File: src/rtl/led_fader_pkg.sv
// Shared types and elaboration helpers for the LED fader.
package led_fader_pkg;

  typedef enum logic [1:0] {
    OFF  = 2'd0,
    RISE = 2'd1,
    ON   = 2'd2,
    FALL = 2'd3
  } state_t;

  // Clock cycles per duty step so that a full 0..MAXD ramp lasts ramp_ms.
  function automatic longint calc_step_cyc(input longint freq, input longint ramp_ms,
                                           input int pwm_bits);
    longint maxd;
    longint cyc;
    maxd = (longint'(1) << pwm_bits) - longint'(1);
    cyc  = ((freq / longint'(1000)) * ramp_ms) / maxd;
    if (cyc < longint'(1)) begin
      return longint'(1);
    end else begin
      return cyc;
    end
  endfunction

endpackage

File: src/rtl/led_pwm.sv
// Free-running PWM counter and registered LED comparator.
// Optional gamma stage enabled by LED_FADER_GAMMA_EN.
module led_pwm
  import led_fader_pkg::*;
#(
  parameter int PWM_BITS = 8
) (
  input  logic                clk_i,
  input  logic                rst_i,
  input  logic [PWM_BITS-1:0] duty_i,
  output logic                led_o
);

  logic [PWM_BITS-1:0] r_cnt;
  logic [PWM_BITS-1:0] w_duty_eff;
  logic                r_led;

`ifdef LED_FADER_GAMMA_EN
  logic [2*PWM_BITS-1:0] w_sq;
  logic [PWM_BITS-1:0]   r_gamma;

  assign w_sq = duty_i * duty_i;

  // Squared duty gives a perceptually linear fade; one pipeline stage.
  always_ff @(posedge clk_i or posedge rst_i) begin
    if (rst_i) begin
      r_gamma <= '0;
    end else begin
      r_gamma <= w_sq[2*PWM_BITS-1:PWM_BITS];
    end
  end

  assign w_duty_eff = r_gamma;
`else
  assign w_duty_eff = duty_i;
`endif

  // PWM counter wraps naturally at MAXD; output registered against glitches.
  always_ff @(posedge clk_i or posedge rst_i) begin
    if (rst_i) begin
      r_cnt <= '0;
      r_led <= 1'b0;
    end else begin
      r_cnt <= r_cnt + PWM_BITS'(1);
      r_led <= (r_cnt < w_duty_eff);
    end
  end

  assign led_o = r_led;

endmodule

File: src/rtl/led_fader.sv
// PWM fade-in/fade-out of the blink level: synchroniser, step prescaler, duty ramp FSM.
// Optional gamma correction in led_pwm when LED_FADER_GAMMA_EN is defined.
module led_fader
  import led_fader_pkg::*;
#(
  parameter int FREQ     = 50_000_000,
  parameter int RAMP_MS  = 250,
  parameter int PWM_BITS = 8
) (
  input  logic                clk_i,
  input  logic                rst_i,
  input  logic                level_i,
  input  logic                enable_i,
  output logic                led_o,
  output logic [PWM_BITS-1:0] duty_o,
  output logic                busy_o
);

  localparam longint STEP_CYC = calc_step_cyc(longint'(FREQ), longint'(RAMP_MS), PWM_BITS);
  localparam int     PRE_W    = (STEP_CYC > 1) ? $clog2(STEP_CYC) : 1;
  localparam logic [PRE_W-1:0]    PRE_LAST = PRE_W'(STEP_CYC - 1);
  localparam logic [PWM_BITS-1:0] MAXD     = {PWM_BITS{1'b1}};
  localparam logic [PWM_BITS-1:0] ONE      = PWM_BITS'(1);

  if (FREQ == 0) begin : g_chk_freq
    $fatal(1, "led_fader: FREQ must be nonzero");
  end
  if (RAMP_MS < 1) begin : g_chk_ramp
    $fatal(1, "led_fader: RAMP_MS must be >= 1");
  end
  if (PWM_BITS < 2 || PWM_BITS > 12) begin : g_chk_bits
    $fatal(1, "led_fader: PWM_BITS must be 2..12");
  end

  logic                r_sync1;
  logic                r_lvl;
  state_t              r_state;
  state_t              w_state_nxt;
  logic [PWM_BITS-1:0] r_duty;
  logic [PWM_BITS-1:0] w_duty_nxt;
  logic [PRE_W-1:0]    r_pre;
  logic [PRE_W-1:0]    w_pre_nxt;
  logic                r_busy;
  logic                w_step;

  assign w_step = (r_pre == PRE_LAST);

  // Two-flop synchroniser for the asynchronous blink level.
  always_ff @(posedge clk_i or posedge rst_i) begin
    if (rst_i) begin
      r_sync1 <= 1'b0;
      r_lvl   <= 1'b0;
    end else begin
      r_sync1 <= level_i;
      r_lvl   <= r_sync1;
    end
  end

  // State, duty, prescaler and busy registers.
  always_ff @(posedge clk_i or posedge rst_i) begin
    if (rst_i) begin
      r_state <= OFF;
      r_duty  <= '0;
      r_pre   <= '0;
      r_busy  <= 1'b0;
    end else begin
      r_state <= w_state_nxt;
      r_duty  <= w_duty_nxt;
      r_pre   <= w_pre_nxt;
      r_busy  <= (w_state_nxt == RISE) || (w_state_nxt == FALL);
    end
  end

  // Prescaler restarts on any step or state change; it only advances while ramping.
  always_comb begin
    w_state_nxt = r_state;
    w_duty_nxt  = r_duty;
    w_pre_nxt   = '0;
    if (!enable_i) begin
      w_state_nxt = OFF;
      w_duty_nxt  = '0;
    end else begin
      case (r_state)
        OFF: begin
          w_duty_nxt = '0;
          if (r_lvl) begin
            w_state_nxt = RISE;
          end else begin
            w_state_nxt = OFF;
          end
        end
        RISE: begin
          if (!r_lvl) begin
            w_state_nxt = FALL;
          end else if (w_step) begin
            if (r_duty == MAXD) begin
              w_duty_nxt = MAXD;
            end else begin
              w_duty_nxt = r_duty + ONE;
            end
            if (r_duty >= (MAXD - ONE)) begin
              w_state_nxt = ON;
            end else begin
              w_state_nxt = RISE;
            end
          end else begin
            w_pre_nxt = r_pre + PRE_W'(1);
          end
        end
        ON: begin
          w_duty_nxt = MAXD;
          if (!r_lvl) begin
            w_state_nxt = FALL;
          end else begin
            w_state_nxt = ON;
          end
        end
        FALL: begin
          if (r_lvl) begin
            w_state_nxt = RISE;
          end else if (w_step) begin
            if (r_duty == '0) begin
              w_duty_nxt = '0;
            end else begin
              w_duty_nxt = r_duty - ONE;
            end
            if (r_duty <= ONE) begin
              w_state_nxt = OFF;
            end else begin
              w_state_nxt = FALL;
            end
          end else begin
            w_pre_nxt = r_pre + PRE_W'(1);
          end
        end
        default: begin
          w_state_nxt = OFF;
          w_duty_nxt  = '0;
        end
      endcase
    end
  end

  led_pwm #(
    .PWM_BITS(PWM_BITS)
  ) u_pwm (
    .clk_i (clk_i),
    .rst_i (rst_i),
    .duty_i(r_duty),
    .led_o (led_o)
  );

  assign duty_o = r_duty;
  assign busy_o = r_busy;

endmodule

File: config.mk
export PLATFORM = asap7
export DESIGN_NAME = led_fader
export DESIGN_NICKNAME = d
export VERILOG_FILES = /design/src/rtl/led_fader_pkg.sv /design/src/rtl/led_pwm.sv /design/src/rtl/led_fader.sv
export SDC_FILE = /design/constraint.sdc
export NUM_CORES = 1
export LEC_CHECK = 0
export BUFFER_PORTS_ARGS = -buffer_cell BUFx2_ASAP7_75t_R
export CAP_MARGIN = 10
export CORE_MARGIN = 1
export CORE_UTILIZATION = 25
export CORNER = BC
export CTS_BUF_LIST = BUFx4_ASAP7_75t_R BUFx8_ASAP7_75t_R
export DETAILED_ROUTE_END_ITERATION = 12
export PLACE_DENSITY = 0.52
export SYNTH_ARGS = -nofsm -noshare
export SYNTH_HDL_FRONTEND = slang
export SYNTH_SLANG_ARGS = --single-unit
File: constraint.sdc
# times in ps, capacitances in fF
create_clock -name clk_i -period 590 [get_ports clk_i]
set_input_delay 147.5 -clock clk_i [delete_from_list [all_inputs] [get_ports clk_i]]
set_output_delay 147.5 -clock clk_i [all_outputs]
set_load 2 [all_outputs]
## Word-level counts from Yosys, hierarchy flattened

Cells that the tools add are included.

- Add/subtract/negate cells: 4
- Order comparisons: 3
- Equal/unequal tests: 11
- Mux-type cells: 23
- Reduce and logical (&&, ||, !) cells: 4

Operators with widths:

| kind | number |
|---|---|
| two-way mux 16 bit | 4 |
| two-way mux 8 bit | 7 |
| case mux 16 bit (2 select lines) | 1 |
| case mux 8 bit (4 select lines) | 1 |
| adder 16 x 1 -> 16 bit (second input constant) | 1 |
| adder 8 x 1 -> 8 bit (second input constant) | 2 |
| equality test 16 bit (second input constant) | 1 |
| two-way mux 2 bit | 7 |
| inequality test 3 bit (second input constant) | 4 |
| equality test 8 bit (second input constant) | 1 |
| >= comparator 8 bit (second input constant) | 1 |
| <= comparator 8 x 1 -> 1 bit (second input constant) | 1 |
| logical NOT 8 bit | 1 |
| less-than comparator 8 bit | 1 |
| case mux 2 bit (4 select lines) | 1 |
| subtractor 8 x 1 -> 8 bit (second input constant) | 1 |
| equality test 2 bit (second input constant) | 3 |
| equality test 2 x 1 -> 1 bit (second input constant) | 2 |
| AND reduction 4 bit | 1 |
| logical NOT 2 bit | 1 |
| two-way mux 1 bit | 2 |
| logical OR 1 bit | 1 |

- Register bits: 38
- Output and inout port bits: 10

## Logic depth before layout (Yosys ltp)

Gate-level depths: netlist (run 1).

- Depth after elaboration: 8
- Mapped depth: 7

## By module

A second synthesis (run 1) with hierarchy kept.

- Cell total of the unflattened synthesis: 226
- Area total of the unflattened synthesis: 33.213 um^2

Modules (own cells, without submodules):

| module | instances | cells an instance | area an instance (um^2) | sequential area each (um^2) |
|---|---|---|---|---|
| led_fader | 1 | 186 | 26.361 | 10.614 |
| led_pwm | 1 | 40 | 6.853 | 3.412 |

## Least setup slack after synthesis (run 1)

OpenSTA, ideal clock, no wires.

- Kind: input port to flip-flop
- From: input port enable_i
- To: register r_pre[10]
- Library setup time: 14.9 ps
- Arrival: 225.7 ps
- Slack: 349.4 ps
- Stages: 3
- Path buffers: 1
- Cells stage by stage: AND4x1 -> BUFx2 -> AND3x1

- Cells in the longest elaborated chain, start to end: 1

Ends and longest elaborated chain:

| element | line | RTL |
|---|---|---|
| start, declared | led_fader.sv:13 | `input logic enable_i,` |
| two-way mux 16 bit | led_fader.sv:79 | `if (!enable_i) begin` |
| net w_pre_nxt[10] | led_fader.sv:42 | `logic [PRE_W-1:0] w_pre_nxt;` |
| end signal, assigned | led_fader.sv:69 | `r_pre <= w_pre_nxt;` |
| end, declared | led_fader.sv:41 | `logic [PRE_W-1:0] r_pre;` |

The timed path passes the listed nets, and every way through them passes these cells.
A chain may end at the register's enable or synchronous reset.

## Worst setup path after layout (run 1)

- From: register r_duty[6] (netlist: duty_o[6])
- To: output port duty_o[6]

RTL lines:

| element | line | RTL |
|---|---|---|
| start, declared | led_fader.sv:39 | `logic [PWM_BITS-1:0] r_duty;` |
| start signal, assigned | led_fader.sv:68 | `r_duty <= w_duty_nxt;` |
| end, declared | led_fader.sv:15 | `output logic [PWM_BITS-1:0] duty_o,` |

No word-level cell between the ends.

==> impl_metrics.tcl, run 1 <==
set metrics [dict create \
    critPathLaunchType "register" \
    route.vias.total 2196 \
    coreArea_um2 129 \
    fp.dieH_um 13.4 \
    pre_cts_ws_ps 303 \
    io_pins 14 \
    switching_share_pct 37.5 \
    synth-seq-cells 37 \
    critical_path_arrival_ps 166 \
    yosys_warnings 1 \
    worst_slew_pin_slew_ps 240 \
    drv_cap 0 \
    rows 42 \
    die_area_um2 180 \
    fillCellCount 631 \
    drt_wl_total_um 609 \
    p_per_area_nw_per_um2 4870 \
    postCtsSetupBuffers 0 \
    rsz0062_at_grt "false" \
    area_growth_pct 12.8 \
    finalHoldViolCount 0 \
    min_period_ps 314 \
    maxSlewViolCount 0 \
    drtIter0Drc 85 \
    grt_max_degree 38 \
    criticalPathCategory "reg2out" \
    antenna_cells 0 \
    slew_headroom_pct 25.0 \
    overflow 0 \
    portBuffers 13 \
    groute.usage.overall_pct 4.22 \
    power.leakage_uw 0.0173 \
    cts_inserted_buffers 5 \
    power_frac_comb_pct 31.2 \
    crit_required_ps 443 \
    regArea_um2 14.0 \
    hpwl_um 425 \
    die_x_um 13.4 \
    drive_above_1_share_pct 28.8 \
    async_reset_ff_share_pct 100 \
    yosysUniqueCellTypes 36 \
    postSynthAreaPerCell_um2 0.147 \
    start_util_pct 25.3 \
    viasPerCell 6.26 \
    cts_resized 0 \
    cts_htree_levels 2 \
    p_sw_uw 67.2 \
    cts_root_buf "BUFx4" \
    holdCritPathClass "reg2reg" \
    avgRoutedWirePerCell_um 1.74 \
    power.internal_uw 112 \
    status "finished clean" \
    hold_buffers 0 \
    ir_drop_v 0.00111 \
    power_frac_seq_pct 39.9 \
    clockPowerShare_pct 28.9 \
    clkTransAtPathRegs_ps 17 \
    ys_seq_area_share_pct 43.0 \
    grt_pass1_vias 1941 \
    finalSetupViolations 0 \
    drc 0 \
    tns_ps 0 \
    clock-sinks 37 \
    syn-cell-area_um2 32.6 \
    cp-end-kind "output pin" \
    globalplace.congestion 0.546 \
    setup_ws_ps 276 \
    postSynthCellCount 222 \
    fin_crit_sh_pct 53.2 \
    critPathMaxFanout 9 \
    max_freq_ghz 3.19 \
    ant_nets 0 \
    nets 272 \
    clock_path_buffers 2 \
    cts_tree "built" \
    finClkSkew_ps 2.89 \
    grt_pass1_wl_um 980 \
    clock_latency_ps 42 \
    multi_input_area_um2 16.1 \
    drt_pass1_iterations 2 \
    synth-main-ff-cell "DFFASRHQNx1" \
]
[through the flow]
stage / util (%) / std cells / cell area [um^2] / hold WS (ps) / total power [uW]
after global placement: 28.0 / 345 / 36.2 / 31.3 / 129
after floorplan: - / 258 / 34.2 / 30.8 / 125
final: 28.5 / 351 / 36.8 / 31.3 / 179
after CTS: 28.5 / 351 / 36.8 / 31.6 / 181
after global routing: 28.5 / 351 / 36.8 / 32.2 / 187
after detailed placement: 28.0 / 345 / 36.2 / 31.4 / 129
[critical path: stages, from the launching register on]
cell and delay (ps):
DFFASRHQNx1 65, INVx1 35, BUFx2 23
[layout make-up]
type,count,share of cell area [%]
Sequential cell,37,38.1
Timing Repair Buffer,13,2.58
Clock buffer,5,1.39
Clock inverter,1,0.158
Tap cell,84,6.66
Inverter,24,2.85
Multi-Input combinational cell,150,43.9
Tie cell,37,4.40
[power by group through the flow]
stage	Sequential [uW]	Combinational, uW	Clock [uW]
after detailed placement	73.1	55.7	0
final	71.4	55.9	51.7
after global routing	71.7	58.6	56.8
after floorplan	67.6	57.4	0
after global placement	73.0	55.8	0
after CTS	71.4	56.0	53.6
[sequential cells by signal, summed over array words and instances (netlist names)]
signal       flops
r_pre           16
duty_o           8
u_pwm.r_cnt      8
busy_o           1
r_lvl            1
r_state          1
r_sync1          1
u_pwm.led_o      1
[cells by family (layout without fill, tap and decap cells)]
logic type	Yosys count	in the layout	synth area share, %
other cells	1	37	0.134
flops	37	37	43.0
xor+xnor	16	16	7.86
compound gates	47	47	16.6
simple gates	84	84	23.8
fa+ha+maj	3	3	1.21
buf+inv	34	43	7.42
[cell usage after synthesis, types with 2 or more instances]
| library cell | count | area share [%] |
|---|---|---|
| MAJx2 | 3 | 1.2 |
| AOI21x1 | 3 | 1.1 |
| NOR2x1 | 4 | 1.1 |
| OAI21x1 | 6 | 2.1 |
| AND3x1 | 16 | 4.3 |
| OR4x1 | 5 | 1.6 |
| XNOR2x2 | 11 | 5.4 |
| AND2x2 | 10 | 2.7 |
| AND4x1 | 4 | 1.3 |
| OR3x1 | 12 | 3.2 |
| INVx1 | 24 | 3.2 |
| OAI22x1 | 7 | 3.1 |
| NAND2x1 | 17 | 4.6 |
| OR2x2 | 6 | 1.6 |
| AO21x1 | 13 | 3.5 |
| OR3x2 | 3 | 0.94 |
| BUFx6f | 5 | 2.2 |
| DFFASRHQNx1 | 37 | 43 |
| XOR2x2 | 5 | 2.5 |
| OR4x2 | 2 | 0.71 |
| OA211x2 | 9 | 3.2 |
| AOI211x1 | 2 | 1.1 |
| OA21x2 | 5 | 1.6 |
[path summary, 6_finish.rpt]
| check | from | to | slack [ps] | depth (start not counted) |
|---|---|---|---|---|
| worst max-delay path | duty_o[6] | duty_o[6] | 276 | 2 |
| worst min-delay path | r_sync1 | r_lvl | 31 | 1 |
| worst max register to register | r_pre[4] | duty_o[5] | 338 | 6 |
| worst min register to register | r_sync1 | r_lvl | 31 | 1 |
| max in group asynchronous | rst_i | u_pwm.r_cnt[3] | 388 | 2 |
| min in group asynchronous | rst_i | r_pre[6] | 164 | 2 |
[placed cells by master, fill, tap and decap left out, types with 5 or more instances in the layout]
cell type,instances
OR3x1,12
XNOR2x2,11
AND3x1,16
DFFASRHQNx1,37
OAI21x1,6
OR2x2,6
OAI22x1,7
OA21x2,5
NAND2x1,17
TIEHIx1,37
OR4x1,5
AO21x1,13
BUFx4,5
BUFx2,13
OA211x2,9
INVx1,24
XOR2x2,5
AND2x2,10
[metal layers]
layer / vias up / track usage (%) / wire, um / part of all wire [%]
M1: 816 / - / - / -
M2: 1295 / 10.4 / 274 / 45
M3: 74 / 7.90 / 295 / 48
M4: 11 / 1.62 / 33 / 5.4
M5: 0 / 0.766 / 6 / 0.99
M6: 0 / 0 / 0 / 0
M7: - / 0 / 0 / 0
(Power assumes the default switching activity.)
==> inputs of run 2 (changes only) <==
--- a/config.mk
+++ b/config.mk
@@ -5,6 +5,7 @@
 export SDC_FILE = /design/constraint.sdc
 export NUM_CORES = 1
 export LEC_CHECK = 0
+export ABC_AREA = 1
 export BUFFER_PORTS_ARGS = -buffer_cell BUFx2_ASAP7_75t_R
 export CAP_MARGIN = 10
 export CORE_MARGIN = 1
==> constraint.sdc (replaced) <==
# times in ps, capacitances in fF
create_clock -name clk_i -period 290 [get_ports clk_i]
set_input_delay 72.5 -clock clk_i [delete_from_list [all_inputs] [get_ports clk_i]]
set_output_delay 72.5 -clock clk_i [all_outputs]
set_load 2 [all_outputs]
==> run 2 against run 1 <==
Net effect: worst setup slack got worse by 220 ps; flip-flop and latch count did not move; sequential share of layout area fell by 6.9 points; first-iteration DRC count shrank 56%; final cell count increased by 20%; clock-buffer cell count is 1 higher; critical path depth did not move; power rose to 2.9 times the previous value; critical path type unchanged; critical endpoint is now duty_o[2]; largest cell class unchanged; largest power group is now combinational cells.
==> impl_metrics.tcl, run 2 <==
set metrics [dict create \
    status "finished clean" \
    cts_resized 0 \
    fp.dieH_um 14.6 \
    cts_tree "built" \
    async_reset_ff_share_pct 100 \
    io_pins 14 \
    area_growth_pct 13.8 \
    drv_cap 0 \
    criticalPathCategory "reg2out" \
    final_area_um2 45.0 \
    cts_htree_levels 2 \
    postCtsSetupBuffers 0 \
    clock-sinks 37 \
    yosysUniqueCellTypes 32 \
    fin_util_pct 28.9 \
    route.vias.total 2370 \
    most-common-layout-cells "NOR2x1 (40), DFFASRHQNx1 (37), TIEHIx1 (37), INVx1 (32)" \
    drive_above_1_share_pct 27.0 \
    critical_path_arrival_ps 166 \
    min_period_ps 238 \
    crit_required_ps 218 \
    groute.usage.overall_pct 4.15 \
    power.leakage_uw 0.0219 \
    postSynthCellCount 278 \
    antenna_cells 0 \
    grt_pass1_wl_um 1130 \
    drt_pass1_iterations 3 \
    tns_ps 0 \
    power.internal_uw 286 \
    avgRoutedWirePerCell_um 1.56 \
    grt_max_degree 38 \
    multi_input_area_um2 22.7 \
    slew_headroom_pct 73.2 \
    start_util_pct 25.4 \
    finClkSkew_ps 2.98 \
    critPathLaunchType "register" \
    cts_root_buf "BUFx4" \
    finalHoldViolCount 0 \
    syn-cell-area_um2 39.5 \
    finalSetupViolations 0 \
    p_sw_uw 237 \
    power_frac_comb_pct 44.2 \
    maxSlewViolCount 0 \
    hold_buffers 0 \
    ant_nets 0 \
    clockPowerShare_pct 25.1 \
    synth_top_area_share_pct 35.5 \
    placed_area_um2 44.1 \
    p_per_area_nw_per_um2 11600 \
    ys_seq_area_share_pct 35.5 \
    cp-end-kind "output pin" \
    ys_top_cells_by_count "NOR2x1 (40), DFFASRHQNx1 (37), INVx1 (32)" \
    final_cells 422 \
    worst_slew_pin_slew_ps 85.7 \
    synth-seq-cells 37 \
    layout_commonest_cell "NOR2x1" \
    synth_area_leader_cell "DFFASRHQNx1" \
    coreArea_um2 156 \
    top_register "r_pre" \
    yosysMostFrequentCell "NOR2x1" \
    drt_wl_total_um 658 \
    portBuffers 13 \
    regArea_um2 14.0 \
    drc 0 \
    switching_share_pct 45.4 \
    synth-main-ff-cell "DFFASRHQNx1" \
    fillCellCount 698 \
    power_frac_seq_pct 30.7 \
    die_area_um2 212 \
    clkTransAtPathRegs_ps 19 \
    rows 46 \
    dp.cells 414 \
    holdCritPathClass "in2reg" \
    grt_pass1_vias 2319 \
    die_x_um 14.6 \
    clock_latency_ps 43 \
    max_freq_ghz 4.20 \
    drtIter0Drc 37 \
    clock_path_buffers 2 \
    yosys_warnings 1 \
    viasPerCell 5.62 \
    cts_inserted_buffers 5 \
    synth_area_leaders "DFFASRHQNx1 (35%), NOR2x1 (8.9%), AOI21x1 (5.6%), OAI21x1 (5.6%), NAND3x1 (5.3%)" \
    postSynthAreaPerCell_um2 0.142 \
    nets 333 \
    globalplace.congestion 0.527 \
    hpwl_um 514 \
    overflow 0 \
    critPathMaxFanout 6 \
    fin_crit_sh_pct 82.1 \
    largest_reg_flops 16 \
    ir_drop_v 0.00287 \
    rsz0062_at_grt "false" \
]
[run 2: per-stage QoR]
step	setup WS (ps)	hold slack (ps)	power, uW
after global routing	46.5	24.7	546
after detailed placement	79.9	31.3	398
after global placement	81.4	30.9	398
final	52.0	27.4	523
after CTS	51.1	25.7	529
after floorplan	106	30.8	373
[run 2: area by class of cell]
class	instances	area share (%)
tie	37	3.60
multi-input combinational	193	50.5
tap	92	5.96
clock inverter	2	0.357
inverter	41	4.54
clock buffer	6	1.52
sequential	37	31.2
timing repair buffer	14	2.30
[run 2: critical path: stages (launching register included)]
cell and delay (ps):
DFFASRHQNx1 64, INVx1 35, BUFx2 23
[run 2: routing by layer]
| layer | up-vias | wire [um] | GRT usage (%) |
|---|---|---|---|
| M1 | 947 | - | - |
| M2 | 1329 | 271 | 9.48 |
| M3 | 77 | 338 | 8.38 |
| M4 | 17 | 30 | 0.804 |
| M5 | 0 | 18 | 1.52 |
| M6 | 0 | 0 | 0 |
| M7 | - | 0 | 0 |
[run 2: worst paths after layout]
check | depth (start not counted) | start | to | slack (ps)
max in group asynchronous | 3 | rst_i | r_pre[6] | 214
worst min-delay path | 1 | level_i | r_sync1 | 27
worst min register to register | 1 | r_sync1 | r_lvl | 31
min in group asynchronous | 3 | rst_i | r_sync1 | 57
worst max-delay path | 2 | duty_o[2] | duty_o[2] | 52
worst max register to register | 5 | r_state[1] | duty_o[5] | 78
[run 2: cell families after synthesis]
group	synth area share, %
flip-flops	35.5
AO/OA/AOI/OAI	17.3
other	0.111
AND/OR/NAND/NOR	34.9
XOR/XNOR	5.27
buffers and inverters	6.90
[run 2: power by group through the flow]
stage / clock (uW) / combinational (uW) / sequential, uW
floorplan: 0 / 222 / 151
global placement: 0 / 233 / 165
detailed placement: 0 / 233 / 165
CTS: 135 / 233 / 161
global route: 141 / 243 / 162
finish: 131 / 231 / 161
